`src/rtl/bit_count_feeder.sv`:
```
// bit_count_feeder: buffers 32-bit producer words in a small FIFO and hands them one
// at a time to the bit-counter stage over its Valid/Ready handshake. Each count is
// returned on the result port with a wrapping sequence tag.
// Optional build macro BCF_TIMEOUT_EN adds a watchdog on the two wait states: a stuck
// counter produces a 6'h3F result, sets the sticky err flag and returns the FSM to idle.
module bit_count_feeder #(
    parameter int unsigned DEPTH   = 4,
    parameter int unsigned TAG_W   = 4,
    parameter int unsigned TIMEOUT = 15
) (
    input  logic                     clk,
    input  logic                     rst,
    input  logic                     in_valid,
    input  logic [31:0]              in_data,
    output logic                     in_ready,
    output logic                     cnt_valid,
    output logic [31:0]              cnt_data,
    input  logic                     cnt_ready,
    input  logic [31:0]              cnt_result,
    output logic                     res_valid,
    output logic [5:0]               res_data,
    output logic [TAG_W-1:0]         res_tag,
    output logic [$clog2(DEPTH):0]   fill,
    output logic                     busy,
    output logic                     err
);

    localparam int unsigned AW = $clog2(DEPTH);
    localparam int unsigned FW = AW + 1;

    typedef enum logic [1:0] {
        StIdle,
        StIssue,
        StWaitLow,
        StWaitHigh
    } state_t;

    // FIFO storage and bookkeeping
    logic [31:0]      r_mem [DEPTH];
    logic [AW-1:0]    r_wr_ptr;
    logic [AW-1:0]    r_rd_ptr;
    logic [FW-1:0]    r_fill;

    // FSM and registered outputs
    state_t           r_state;
    logic             r_cnt_valid;
    logic [31:0]      r_cnt_data;
    logic             r_res_valid;
    logic [5:0]       r_res_data;
    logic [TAG_W-1:0] r_res_tag;
    logic [TAG_W-1:0] r_issue_tag;
    logic [TAG_W-1:0] r_tag;

    logic             w_full;
    logic             w_empty;
    logic             w_push;
    logic             w_pop;
    logic             w_in_wait;
    logic             w_wait_exit;
    logic             w_timeout;
    logic             w_unused;

    // Full/empty come from the registered occupancy only, so a pop never frees a slot
    // for a push in the same cycle.
    assign w_full   = (r_fill == FW'(DEPTH));
    assign w_empty  = (r_fill == '0);
    assign w_push   = in_valid && !w_full;
    assign w_pop    = (r_state == StIdle) && !w_empty && cnt_ready;

    assign w_in_wait   = (r_state == StWaitLow) || (r_state == StWaitHigh);
    assign w_wait_exit = ((r_state == StWaitLow) && !cnt_ready) ||
                         ((r_state == StWaitHigh) && cnt_ready);

    // Only the low six result bits carry the count.
    assign w_unused = ^{cnt_result[31:6], (TIMEOUT == 0)};

    // FIFO data write; contents need no reset because the pointers define validity
    always_ff @(posedge clk) begin
        if (w_push) begin
            r_mem[r_wr_ptr] <= in_data;
        end
    end

    // FIFO pointers and occupancy
    always_ff @(posedge clk) begin
        if (rst) begin
            r_wr_ptr <= '0;
            r_rd_ptr <= '0;
            r_fill   <= '0;
        end else begin
            if (w_push) begin
                r_wr_ptr <= r_wr_ptr + AW'(1);
            end
            if (w_pop) begin
                r_rd_ptr <= r_rd_ptr + AW'(1);
            end
            if (w_push && !w_pop) begin
                r_fill <= r_fill + FW'(1);
            end else if (!w_push && w_pop) begin
                r_fill <= r_fill - FW'(1);
            end
        end
    end

    // Issue/wait FSM with registered handshake and result outputs
    always_ff @(posedge clk) begin
        if (rst) begin
            r_state     <= StIdle;
            r_cnt_valid <= 1'b0;
            r_cnt_data  <= '0;
            r_res_valid <= 1'b0;
            r_res_data  <= '0;
            r_res_tag   <= '0;
            r_issue_tag <= '0;
            r_tag       <= '0;
        end else begin
            r_res_valid <= 1'b0;
            unique case (r_state)
                StIdle: begin
                    if (w_pop) begin
                        r_cnt_data  <= r_mem[r_rd_ptr];
                        r_cnt_valid <= 1'b1;
                        r_issue_tag <= r_tag;
                        r_tag       <= r_tag + TAG_W'(1);
                        r_state     <= StIssue;
                    end
                end
                StIssue: begin
                    r_cnt_valid <= 1'b0;
                    r_state     <= StWaitLow;
                end
                StWaitLow: begin
                    // Counter acknowledges the start pulse by dropping Ready.
                    if (!cnt_ready) begin
                        r_state <= StWaitHigh;
                    end else if (w_timeout) begin
                        r_res_valid <= 1'b1;
                        r_res_data  <= 6'h3F;
                        r_res_tag   <= r_issue_tag;
                        r_state     <= StIdle;
                    end
                end
                StWaitHigh: begin
                    // Ready returning high marks the count as complete.
                    if (cnt_ready) begin
                        r_res_valid <= 1'b1;
                        r_res_data  <= cnt_result[5:0];
                        r_res_tag   <= r_issue_tag;
                        r_state     <= StIdle;
                    end else if (w_timeout) begin
                        r_res_valid <= 1'b1;
                        r_res_data  <= 6'h3F;
                        r_res_tag   <= r_issue_tag;
                        r_state     <= StIdle;
                    end
                end
                default: begin
                    r_state <= StIdle;
                end
            endcase
        end
    end

`ifdef BCF_TIMEOUT_EN
    localparam int unsigned TW = $clog2(TIMEOUT + 1);

    logic [TW-1:0] r_wd_cnt;
    logic          r_err;

    // Fires on the last allowed cycle in a wait state unless the state is being left anyway.
    assign w_timeout = w_in_wait && !w_wait_exit && (r_wd_cnt == TW'(TIMEOUT - 1));

    // Watchdog: counts cycles in the current wait state; err is sticky until reset
    always_ff @(posedge clk) begin
        if (rst) begin
            r_wd_cnt <= '0;
            r_err    <= 1'b0;
        end else begin
            if (!w_in_wait || w_wait_exit) begin
                r_wd_cnt <= '0;
            end else begin
                r_wd_cnt <= r_wd_cnt + TW'(1);
            end
            if (w_timeout) begin
                r_err <= 1'b1;
            end
        end
    end

    assign err = r_err;
`else
    assign w_timeout = 1'b0;
    assign err       = 1'b0;
`endif

    assign in_ready  = !w_full;
    assign cnt_valid = r_cnt_valid;
    assign cnt_data  = r_cnt_data;
    assign res_valid = r_res_valid;
    assign res_data  = r_res_data;
    assign res_tag   = r_res_tag;
    assign fill      = r_fill;
    assign busy      = (r_state != StIdle);

endmodule

```
`config.mk`:
```
export PLATFORM = ihp-sg13g2
export DESIGN_NAME = bit_count_feeder
export DESIGN_NICKNAME = d
export VERILOG_FILES = /design/src/rtl/bit_count_feeder.sv
export SDC_FILE = /design/constraint.sdc
export NUM_CORES = 1
export LEC_CHECK = 0
export ABC_AREA = 0
export BUFFER_PORTS_ARGS = -buffer_cell sg13g2_buf_2
export CAP_MARGIN = 20
export CELL_PAD_IN_SITES_DETAIL_PLACEMENT = 0
export CELL_PAD_IN_SITES_GLOBAL_PLACEMENT = 1
export CORE_UTILIZATION = 40
export CTS_BUF_LIST = sg13g2_buf_8
export DETAILED_ROUTE_END_ITERATION = 8
export GPL_TIMING_DRIVEN = 0
export PLACE_DENSITY = 0.72
export SLEW_MARGIN = 20
export SYNTH_ARGS = -nofsm -noshare
export SYNTH_HDL_FRONTEND = slang
export SYNTH_SLANG_ARGS = --single-unit
```
`constraint.sdc`:
```
create_clock -name clk -period 3 [get_ports clk]
set_input_delay 0 -clock clk [delete_from_list [all_inputs] [get_ports clk]]
set_output_delay 0 -clock clk [all_outputs]
set_load 0.1 [all_outputs]
```
==> flow_metrics.tcl, run 1 <==
set metrics [dict create \
    layout-drive-gt1-share 0.177 \
    synthDistinctLibCells 32 \
    clock_latency_ns 0.31 \
    tritoncts "done" \
    finalClockSkew_ns 0.00693 \
    ctsLongestPathBuffers 3 \
    wl_per_cell_um 27.1 \
    comb_power_share 0.161 \
    antenna_cells_inserted 0 \
    via_count 5201 \
    postSynthAreaPerCell_sq_um 25.5 \
    drc 0 \
    antenna_found_initial 0 \
    clkSlewWorstSetupHoldPaths_ns 0.03 \
    postSynthRegisterBits 189 \
    clock_power_share 0.253 \
    worstSetupStartpointType "register" \
    worst_ep_required_time_ns 3.18 \
    result_of_the_run "finished, violations left" \
    std_cell_rows 50 \
    vias_in_the_first_global_route 5877 \
    layout-area-overhead-vs-synth_pct 28.2 \
    unrepaired_setup_endpoints_after_global_routing "false" \
    grt.overflow.total 0 \
    switching_share_of_power 0.199 \
    clkSinkCount 189 \
    total_area_of_multi_input_combinational_cells_sq_um 5120 \
    maxCapViolations 0 \
    cts_buffers 49 \
    detail-route-antenna-nets 0 \
    drt_iter0_drc 178 \
    peakVddDrop_v 0.00631 \
    finalMaxSlewViolations 0 \
    post_synth_instance_area_sq_um 15000 \
    cell_internal_pwr_uw 6020 \
    die_width_um 229 \
    die_area_sq_um 52200 \
    core-area_sq_um 36500 \
    floorplan.die.height_um 229 \
    syn-instance-count 588 \
    initial_utilization 0.411 \
    metal3_wirelength_um 12600 \
    wire_length_of_the_first_global_routing_pass_um 41500 \
    fanout_violations 1 \
    critical_path_at_ns 1.85 \
    fillers 1959 \
    routabilityCongestion 0.469 \
    gr-usage-all-layers 0.0704 \
    clock_tree.htree_level_count 5 \
    yosysWarnings 1 \
    count_of_input_and_output_buffers 87 \
    cellPowerDensity_nw_per_um2 391 \
    ios 118 \
    layout_min_cycle_time_ns 1.66 \
    first_pass_iters 4 \
    violations "max-fanout violations" \
    power.sequential.fraction 0.586 \
    timing.critical_path.fanout_max 8 \
    preCtsSetupSlack_ns 1.34 \
    detailroute.wirelength.metal4_um 260 \
    timing.slew.headroom 0.815 \
    dp_hpwl_um 20200 \
    finalSetupViolations 0 \
    nWellTaps 0 \
    leakagePower_uw 1.21 \
    clock_tree.root_cell "buf_8" \
    setup.worst_path.class "register to register" \
    viasPerCell 5.26 \
    finalSetupTns_ns 0 \
    tightestPinTransition_ns 0.465 \
    timing.fmax_mhz 601 \
    setup_slack_of_the_critical_path_after_layout_ns 1.34 \
    min-delay-path-class "input port to register" \
    wl_metal2_um 14000 \
    type_of_element_capturing_the_critical_path "register" \
    drt_wl_total_um 26800 \
    seq_area_frac_synth 0.618 \
    period_share 0.555 \
    fin_nets 1056 \
    hold_viol_final 0 \
    sequential_cell_area_sq_um 9260 \
    layout_common_cells "dfrbpq_1 (189), tiehi (189), mux2_1 (124), buf_2 (102), nand2_1 (74)" \
    largest_net_degree_at_the_start_of_global_routing 17 \
    p_sw_uw 1500 \
]
-- state kept, by name (all words and copies together) (netlist names), 2 cells and up --
signal	count
cnt_data	32
r_state	2
r_wr_ptr	2
fill	3
r_mem	128
r_tag	4
res_data	6
r_issue_tag	4
r_rd_ptr	2
res_tag	4
-- power by group through the flow --
stage,clock [uW],sequential [uW],combinational (uW)
6_report,1900,4410,1210
5_1_grt,2050,4450,1300
4_1_cts,1930,4410,1220
3_5_place_dp,0,4440,1180
3_3_place_gp,0,4430,1150
2_1_floorplan,0,4580,735
-- worst max-delay path, stage by stage, from the launching register on --
cell	delay (ns)
dfrbpq_1	0.26
nand2b_2	0.15
o21ai_1	0.08
buf_4	0.11
nor3_2	0.29
buf_8	0.17
buf_1	0.26
mux2_1	0.23
-- synthesized netlist by cell type --
cell      number  area [sq um]
mux2_1       124          2250
tiehi          1          7.26
and3_1         2          25.4
buf_8          7           165
buf_4          7           102
nor2b_1        2          18.1
a21oi_1       46           417
nor2_2         1          10.9
dfrbpq_1     189          9260
nor2_1         8          58.1
or3_2          1          14.5
xnor2_1        4          58.1
buf_1         14           102
nor3_2         2          32.7
mux2_2         4          79.8
nand2b_1       2          18.1
nand2_1       74           537
inv_1         16          87.1
nand2b_2       1          14.5
buf_2         15           136
nor4_1         2          21.8
nand4_1        3          32.7
xor2_1         3          43.5
and2_1         1          9.07
or3_1          3          38.1
nand3_1        4          36.3
mux4_1        32          1220
inv_2          1          7.26
a22oi_1       10           108
tielo          1          7.26
o21ai_1        7          63.5
nor3_1         1          9.07
-- final cells by class --
cell class                      count  share of cell area
Clock inverter                      3            0.000850
Inverter                           17             0.00491
Timing Repair Buffer              161              0.0879
Clock buffer                       49              0.0602
Sequential cell                   189               0.482
Tie cell                          190              0.0718
Multi-Input combinational cell    337               0.266
Buffer                             43              0.0263
-- kinds of logic (layout without fill, tap and decap cells) --
group	after synthesis	count (layout)	synth area share
XOR/XNOR	7	7	0.00678
multiplexers	160	160	0.237
AO/OA/AOI/OAI	63	63	0.0393
flip-flops	189	189	0.618
buffers and inverters	60	273	0.0399
AND/OR/NAND/NOR	107	107	0.0585
other	2	190	0.000968
-- routing by layer --
layer | up-vias | share of wire | GRT usage
Metal4 | 0 | 0.0097 | 0.000838
Metal2 | 2265 | 0.52 | 0.163
Metal5 | - | 0 | 0
Metal1 | 2885 | - | -
Metal3 | 51 | 0.47 | 0.121
-- stage by stage --
stage                     power [uW]  std cells   util  hold WS [ns]  area [sq um]
after floorplan                 5320        776      -         0.111         16400
after global placement          5580        863  0.470         0.184         17100
after detailed placement        5620        897  0.477         0.183         17400
after CTS                       7570        989  0.527         0.106         19200
after global routing            7810        989  0.527         0.111         19200
final                           7520        989  0.527        0.0775         19200
-- final timing paths --
kind | startpoint | endpoint | slack [ns] | cells after the start
min | rst | fill[0] | 0.08 | 3
min reg2reg | cnt_data[10] | cnt_data[10] | 0.30 | 2
max | fill[0] | r_mem[3][5] | 1.34 | 7
max reg2reg | fill[0] | r_mem[3][5] | 1.34 | 7
-- timing repair --
item,CTS,global route
hold buffers,40,0
endpoints found under the hold margin,136,0
resized for setup,0,0
setup buffers,0,0
No activity file was read; power rests on OpenSTA's default activity.
==> inputs of run 2 (changes only) <==
- PLACE_DENSITY: 0.72 -> 0.75
- clock period: 3 -> 1.45 ns (I/O delays scaled with it)
==> flow_metrics.tcl, run 2 (synthesized netlist as in run 1, its figures left out) <==
set metrics [dict create \
    result_of_the_run "finished, violations left" \
    violations "max-fanout violations" \
    finalClockSkew_ns 0.00464 \
    tritoncts "done" \
    antenna_cells_inserted 0 \
    final_core_util 0.531 \
    cts_buffers 49 \
    layout_min_cycle_time_ns 1.36 \
    drt_iter0_drc 179 \
    clkSinkCount 189 \
    timing.fmax_mhz 736 \
    maxCapViolations 0 \
    fanout_violations 1 \
    cp_cell_sequence "nand2b_2 > o21ai_1 > buf_4 > nor2b_1 > buf_2 > buf_4 > buf_2 > mux2_1" \
    rrSetupSlack_ns 0.09 \
    via_count 5188 \
    clkSlewWorstSetupHoldPaths_ns 0.03 \
    std_cell_rows 50 \
    grt.overflow.total 0 \
    gr-usage-all-layers 0.0699 \
    wire_length_of_the_first_global_routing_pass_um 41200 \
    die_area_sq_um 52200 \
    ios 118 \
    hold_viol_final 0 \
    min_to "fill[1]" \
    placement.cell_area_sq_um 17400 \
    min-delay-path-class "input port to register" \
    cellPowerDensity_nw_per_um2 805 \
    drt_wl_total_um 27100 \
    min-delay-start "rst" \
    viasPerCell 5.21 \
    core-area_sq_um 36500 \
    worstPathBufferInverterCount 4 \
    worst_path_max_stage_delay_ns 0.22 \
    finalSetupViolations 0 \
    timing.critical_path.fanout_max 8 \
    die_width_um 229 \
    type_of_element_capturing_the_critical_path "register" \
    period_share 0.937 \
    largest_register_ffs 128 \
    cell_family_with_most_cp_delay "buffers and inverters" \
    detail-route-antenna-nets 0 \
    setup.worst_path.class "register to register" \
    wl_per_cell_um 27.2 \
    ctsLongestPathBuffers 3 \
    power_uw 15600 \
    layout-area-overhead-vs-synth_pct 29.2 \
    tightestPinTransition_ns 0.319 \
    worst_ep_required_time_ns 1.63 \
    final_area_sq_um 19400 \
    fin_nets 1062 \
    clock_latency_ns 0.31 \
    setup_slack_of_the_critical_path_after_layout_ns 0.0911 \
    worstRegToRegCells 8 \
    drc 0 \
    preCtsSetupSlack_ns -0.153 \
    dp_hpwl_um 20100 \
    timing.slew.headroom 0.873 \
    clock_tree.htree_level_count 5 \
    vias_in_the_first_global_route 5832 \
    floorplan.die.height_um 229 \
    regToRegEndpoint "r_mem[1][9]" \
    antenna_found_initial 0 \
    peakVddDrop_v 0.0150 \
    layout_common_cells "tiehi (189), dfrbpq_1 (186), mux2_1 (124), buf_2 (122), nand2_1 (74)" \
    nWellTaps 0 \
    layout-drive-gt1-share 0.201 \
    worst_path_max_delay_cell "dfrbpq_2" \
    leakagePower_uw 1.20 \
    clock_tree.root_cell "buf_8" \
    hold-path-cell-count 3 \
    largest_net_degree_at_the_start_of_global_routing 17 \
    layout_commonest_cell "tiehi" \
    count_of_input_and_output_buffers 87 \
    worstSetupStartpointType "register" \
    finalMaxSlewViolations 0 \
    first_pass_iters 4 \
    largest-register "r_mem" \
    r2r-start "fill[0]" \
    critical_path_at_ns 1.54 \
    initial_utilization 0.411 \
    routabilityCongestion 0.465 \
]
==> run 2: per-layer routing <==
| layer | wire length, um | vias to the layer above | GRT usage |
|---|---|---|---|
| Metal1 | - | 2884 | - |
| Metal3 | 12200 | 41 | 0.116 |
| Metal4 | 278 | 2 | 0 |
| Metal2 | 14700 | 2261 | 0.168 |
| Metal5 | 9 | - | 0 |
==> run 2: stage by stage <==
| stage | std cells | setup TNS, ns | hold slack (ns) |
|---|---|---|---|
| 6_report | 995 | 0 | 0.0899 |
| 5_1_grt | 995 | -0.00238 | 0.116 |
| 3_5_place_dp | 897 | -8.00 | 0.186 |
| 4_1_cts | 993 | 0 | 0.0928 |
| 3_3_place_gp | 863 | 0 | 0.186 |
| 2_1_floorplan | 776 | -5.65 | 0.111 |
==> run 2: cell type report <==
cell class              count  area, sq um
clock inverters             3         16.3
flip-flops and latches    189         9260
multi-input cells         337         5120
repair buffers            167         1800
clock buffers              49         1160
fillers                  1947        17100
inverters                  17         94.3
tie cells                 190         1380
plain buffers              43          532
==> run 2: power breakdown <==
group,total [uW],internal (uW),switching (uW)
Clock,3940,2480,1460
Sequential,9120,8700,415
Combinational,2540,1300,1240
==> run 2: how the worst max path moves through the flow <==
| stage | from | endpoint | slack, ns | depth (start not counted) |
|---|---|---|---|---|
| 5_1_grt | fill[0] | cnt_data[9] | -0.002 | 8 |
| 4_1_cts | fill[0] | r_mem[1][18] | 0.005 | 8 |
| 3_3_place_gp | fill[0] | r_mem[3][22] | 0.14 | 6 |
| 2_1_floorplan | fill[0] | r_mem[0][10] | -0.18 | 6 |
| 6_report | fill[0] | r_mem[1][9] | 0.09 | 8 |
| 3_5_place_dp | r_state[1] | cnt_data[31] | -0.15 | 8 |
==> run 2: timing repair <==
action | 4_1_cts | 5_1_grt
setup endpoints to repair | 78 | 108
setup buffers | 4 | 2
hold endpoints to repair | 136 | 0
resized for setup | 8 | 12
hold buffers | 40 | 0
pin swaps | 2 | 1
==> run 2: worst register-to-register path, stage delays in order (launching register included) <==
cell and delay [ns]:
dfrbpq_2 0.22, nand2b_2 0.12, o21ai_1 0.09, buf_4 0.11, nor2b_1 0.06, buf_2 0.13, buf_4 0.13, buf_2 0.17
mux2_1 0.20
==> inputs of run 3 (changes only) <==
- RECOVER_POWER: unset -> 50
==> flow_metrics.tcl, run 3 (synthesized netlist as in run 1, its figures left out) <==
set metrics [dict create \
    result_of_the_run "finished, violations left" \
    violations "max-fanout violations" \
    layout-area-overhead-vs-synth_pct 28.5 \
    finalSetupTns_ns 0 \
    min-delay-start "rst" \
    finalHoldWorstSlack_ns 0.0846 \
    worstRegToRegCells 8 \
    gr-usage-all-layers 0.0699 \
    r2r-start "fill[0]" \
    min_to "fill[1]" \
    tritoncts "done" \
    finalSetupViolations 0 \
    timing.critical_path.fanout_max 8 \
    largest_register_ffs 128 \
    layout_min_cycle_time_ns 1.36 \
    rrSetupSlack_ns 0.09 \
    count_of_input_and_output_buffers 87 \
    period_share 0.940 \
    preCtsSetupSlack_ns -0.153 \
    clock_tree.htree_level_count 5 \
    clkSlewWorstSetupHoldPaths_ns 0.03 \
    cts_buffers 49 \
    largest_net_degree_at_the_start_of_global_routing 17 \
    clkSinkCount 189 \
    initial_utilization 0.411 \
    drt_iter0_drc 196 \
    timing.slew.headroom 0.819 \
    clock_tree.root_cell "buf_8" \
    tightestPinTransition_ns 0.454 \
    die_area_sq_um 52200 \
    power_uw 15600 \
    maxCapViolations 0 \
    setup_slack_of_the_critical_path_after_layout_ns 0.0873 \
    cp_cell_sequence "nand2b_2 > o21ai_1 > buf_4 > nor2b_1 > buf_2 > buf_1 > buf_2 > mux2_1" \
    routabilityCongestion 0.465 \
    busiest_layer "Metal2" \
    dp_hpwl_um 20100 \
    core-area_sq_um 36500 \
    layout_common_cells "tiehi (189), dfrbpq_1 (186), mux2_1 (124), buf_1 (87), nand2_1 (74)" \
    timing.fmax_mhz 734 \
    floorplan.die.height_um 229 \
    fanout_violations 1 \
    wl_per_cell_um 27.1 \
    setup.worst_path.class "register to register" \
    nWellTaps 0 \
    drc 0 \
    drt_wl_total_um 27000 \
    vias_in_the_first_global_route 5832 \
    type_of_element_capturing_the_critical_path "register" \
    critical_path_at_ns 1.55 \
    first_pass_iters 4 \
    grt.overflow.total 0 \
    via_count 5227 \
    viasPerCell 5.25 \
    min-delay-path-class "input port to register" \
    finalClockSkew_ns 0.00465 \
    layout-drive-gt1-share 0.146 \
    final_area_sq_um 19300 \
    hold_viol_final 0 \
    die_width_um 229 \
    leakagePower_uw 1.20 \
    critPathMostFrequentCell "buf_2" \
    global_route.usage.metal4 0 \
    peakVddDrop_v 0.0151 \
    worst_path_max_delay_cell "dfrbpq_2" \
    std_cell_rows 50 \
    cellPowerDensity_nw_per_um2 808 \
    regToRegEndpoint "r_mem[1][21]" \
    fin_nets 1062 \
    metal2_usage 0.168 \
    largest-register "r_mem" \
    layout_commonest_cell "tiehi" \
    worst_ep_required_time_ns 1.64 \
    antenna_cells_inserted 0 \
    clock_latency_ns 0.31 \
    antenna_found_initial 0 \
    use_metal3 0.116 \
    placement.cell_area_sq_um 17400 \
    ctsLongestPathBuffers 3 \
    wire_length_of_the_first_global_routing_pass_um 41200 \
    worst_path_max_stage_delay_ns 0.21 \
    finalMaxSlewViolations 0 \
    worstSetupStartpointType "register" \
    detail-route-antenna-nets 0 \
    ios 118 \
    hold-path-cell-count 3 \
]
## run 3: where the power goes
group / internal (uW) / switching (uW)
registers: 8700 / 413
clock network: 2480 / 1460
logic: 1260 / 1240
## run 3: per-stage QoR
stage,std cells,util
finish,995,0.528
global route,995,0.528
CTS,993,0.530
detailed placement,897,0.478
global placement,863,0.471
floorplan,776,-
## run 3: how the worst max path moves through the flow
stage,from,cells past startpoint,to,slack [ns]
global placement,fill[0],6,r_mem[3][22],0.14
CTS,fill[0],8,r_mem[1][18],0.005
finish,fill[0],8,r_mem[1][21],0.09
global route,fill[0],8,cnt_data[9],-0.0008
detailed placement,r_state[1],8,cnt_data[31],-0.15
floorplan,fill[0],6,r_mem[0][10],-0.18
## run 3: critical path, delay by kind of cell, from the launching register on
kind / cells / cell delay [ns]
compound gates: 1 / 0.15
buf+inv: 4 / 0.54
flops: 1 / 0.21
mux: 1 / 0.16
simple gates: 2 / 0.18
## run 3: final cells by class
class                      count  area [sq um]
clock inverter                 3          16.3
timing repair buffer         167          1710
buffer                        43           515
clock buffer                  49          1160
tie                          190          1380
fill                        1979         17200
inverter                      17          94.3
multi-input combinational    337          5120
sequential                   189          9260
## run 3: repair_timing
item                                   CTS  global route
setup buffers                            4             2
endpoints found under the hold margin  136             0
hold buffers                            40             0
resized for setup                        8            12
pin swaps                                2             1
setup endpoints to repair               78           108
## run 3: layer usage
layer	vias up	wire length, um
Metal4	0	255
Metal5	-	0
Metal2	2291	14600
Metal1	2884	-
Metal3	52	12100
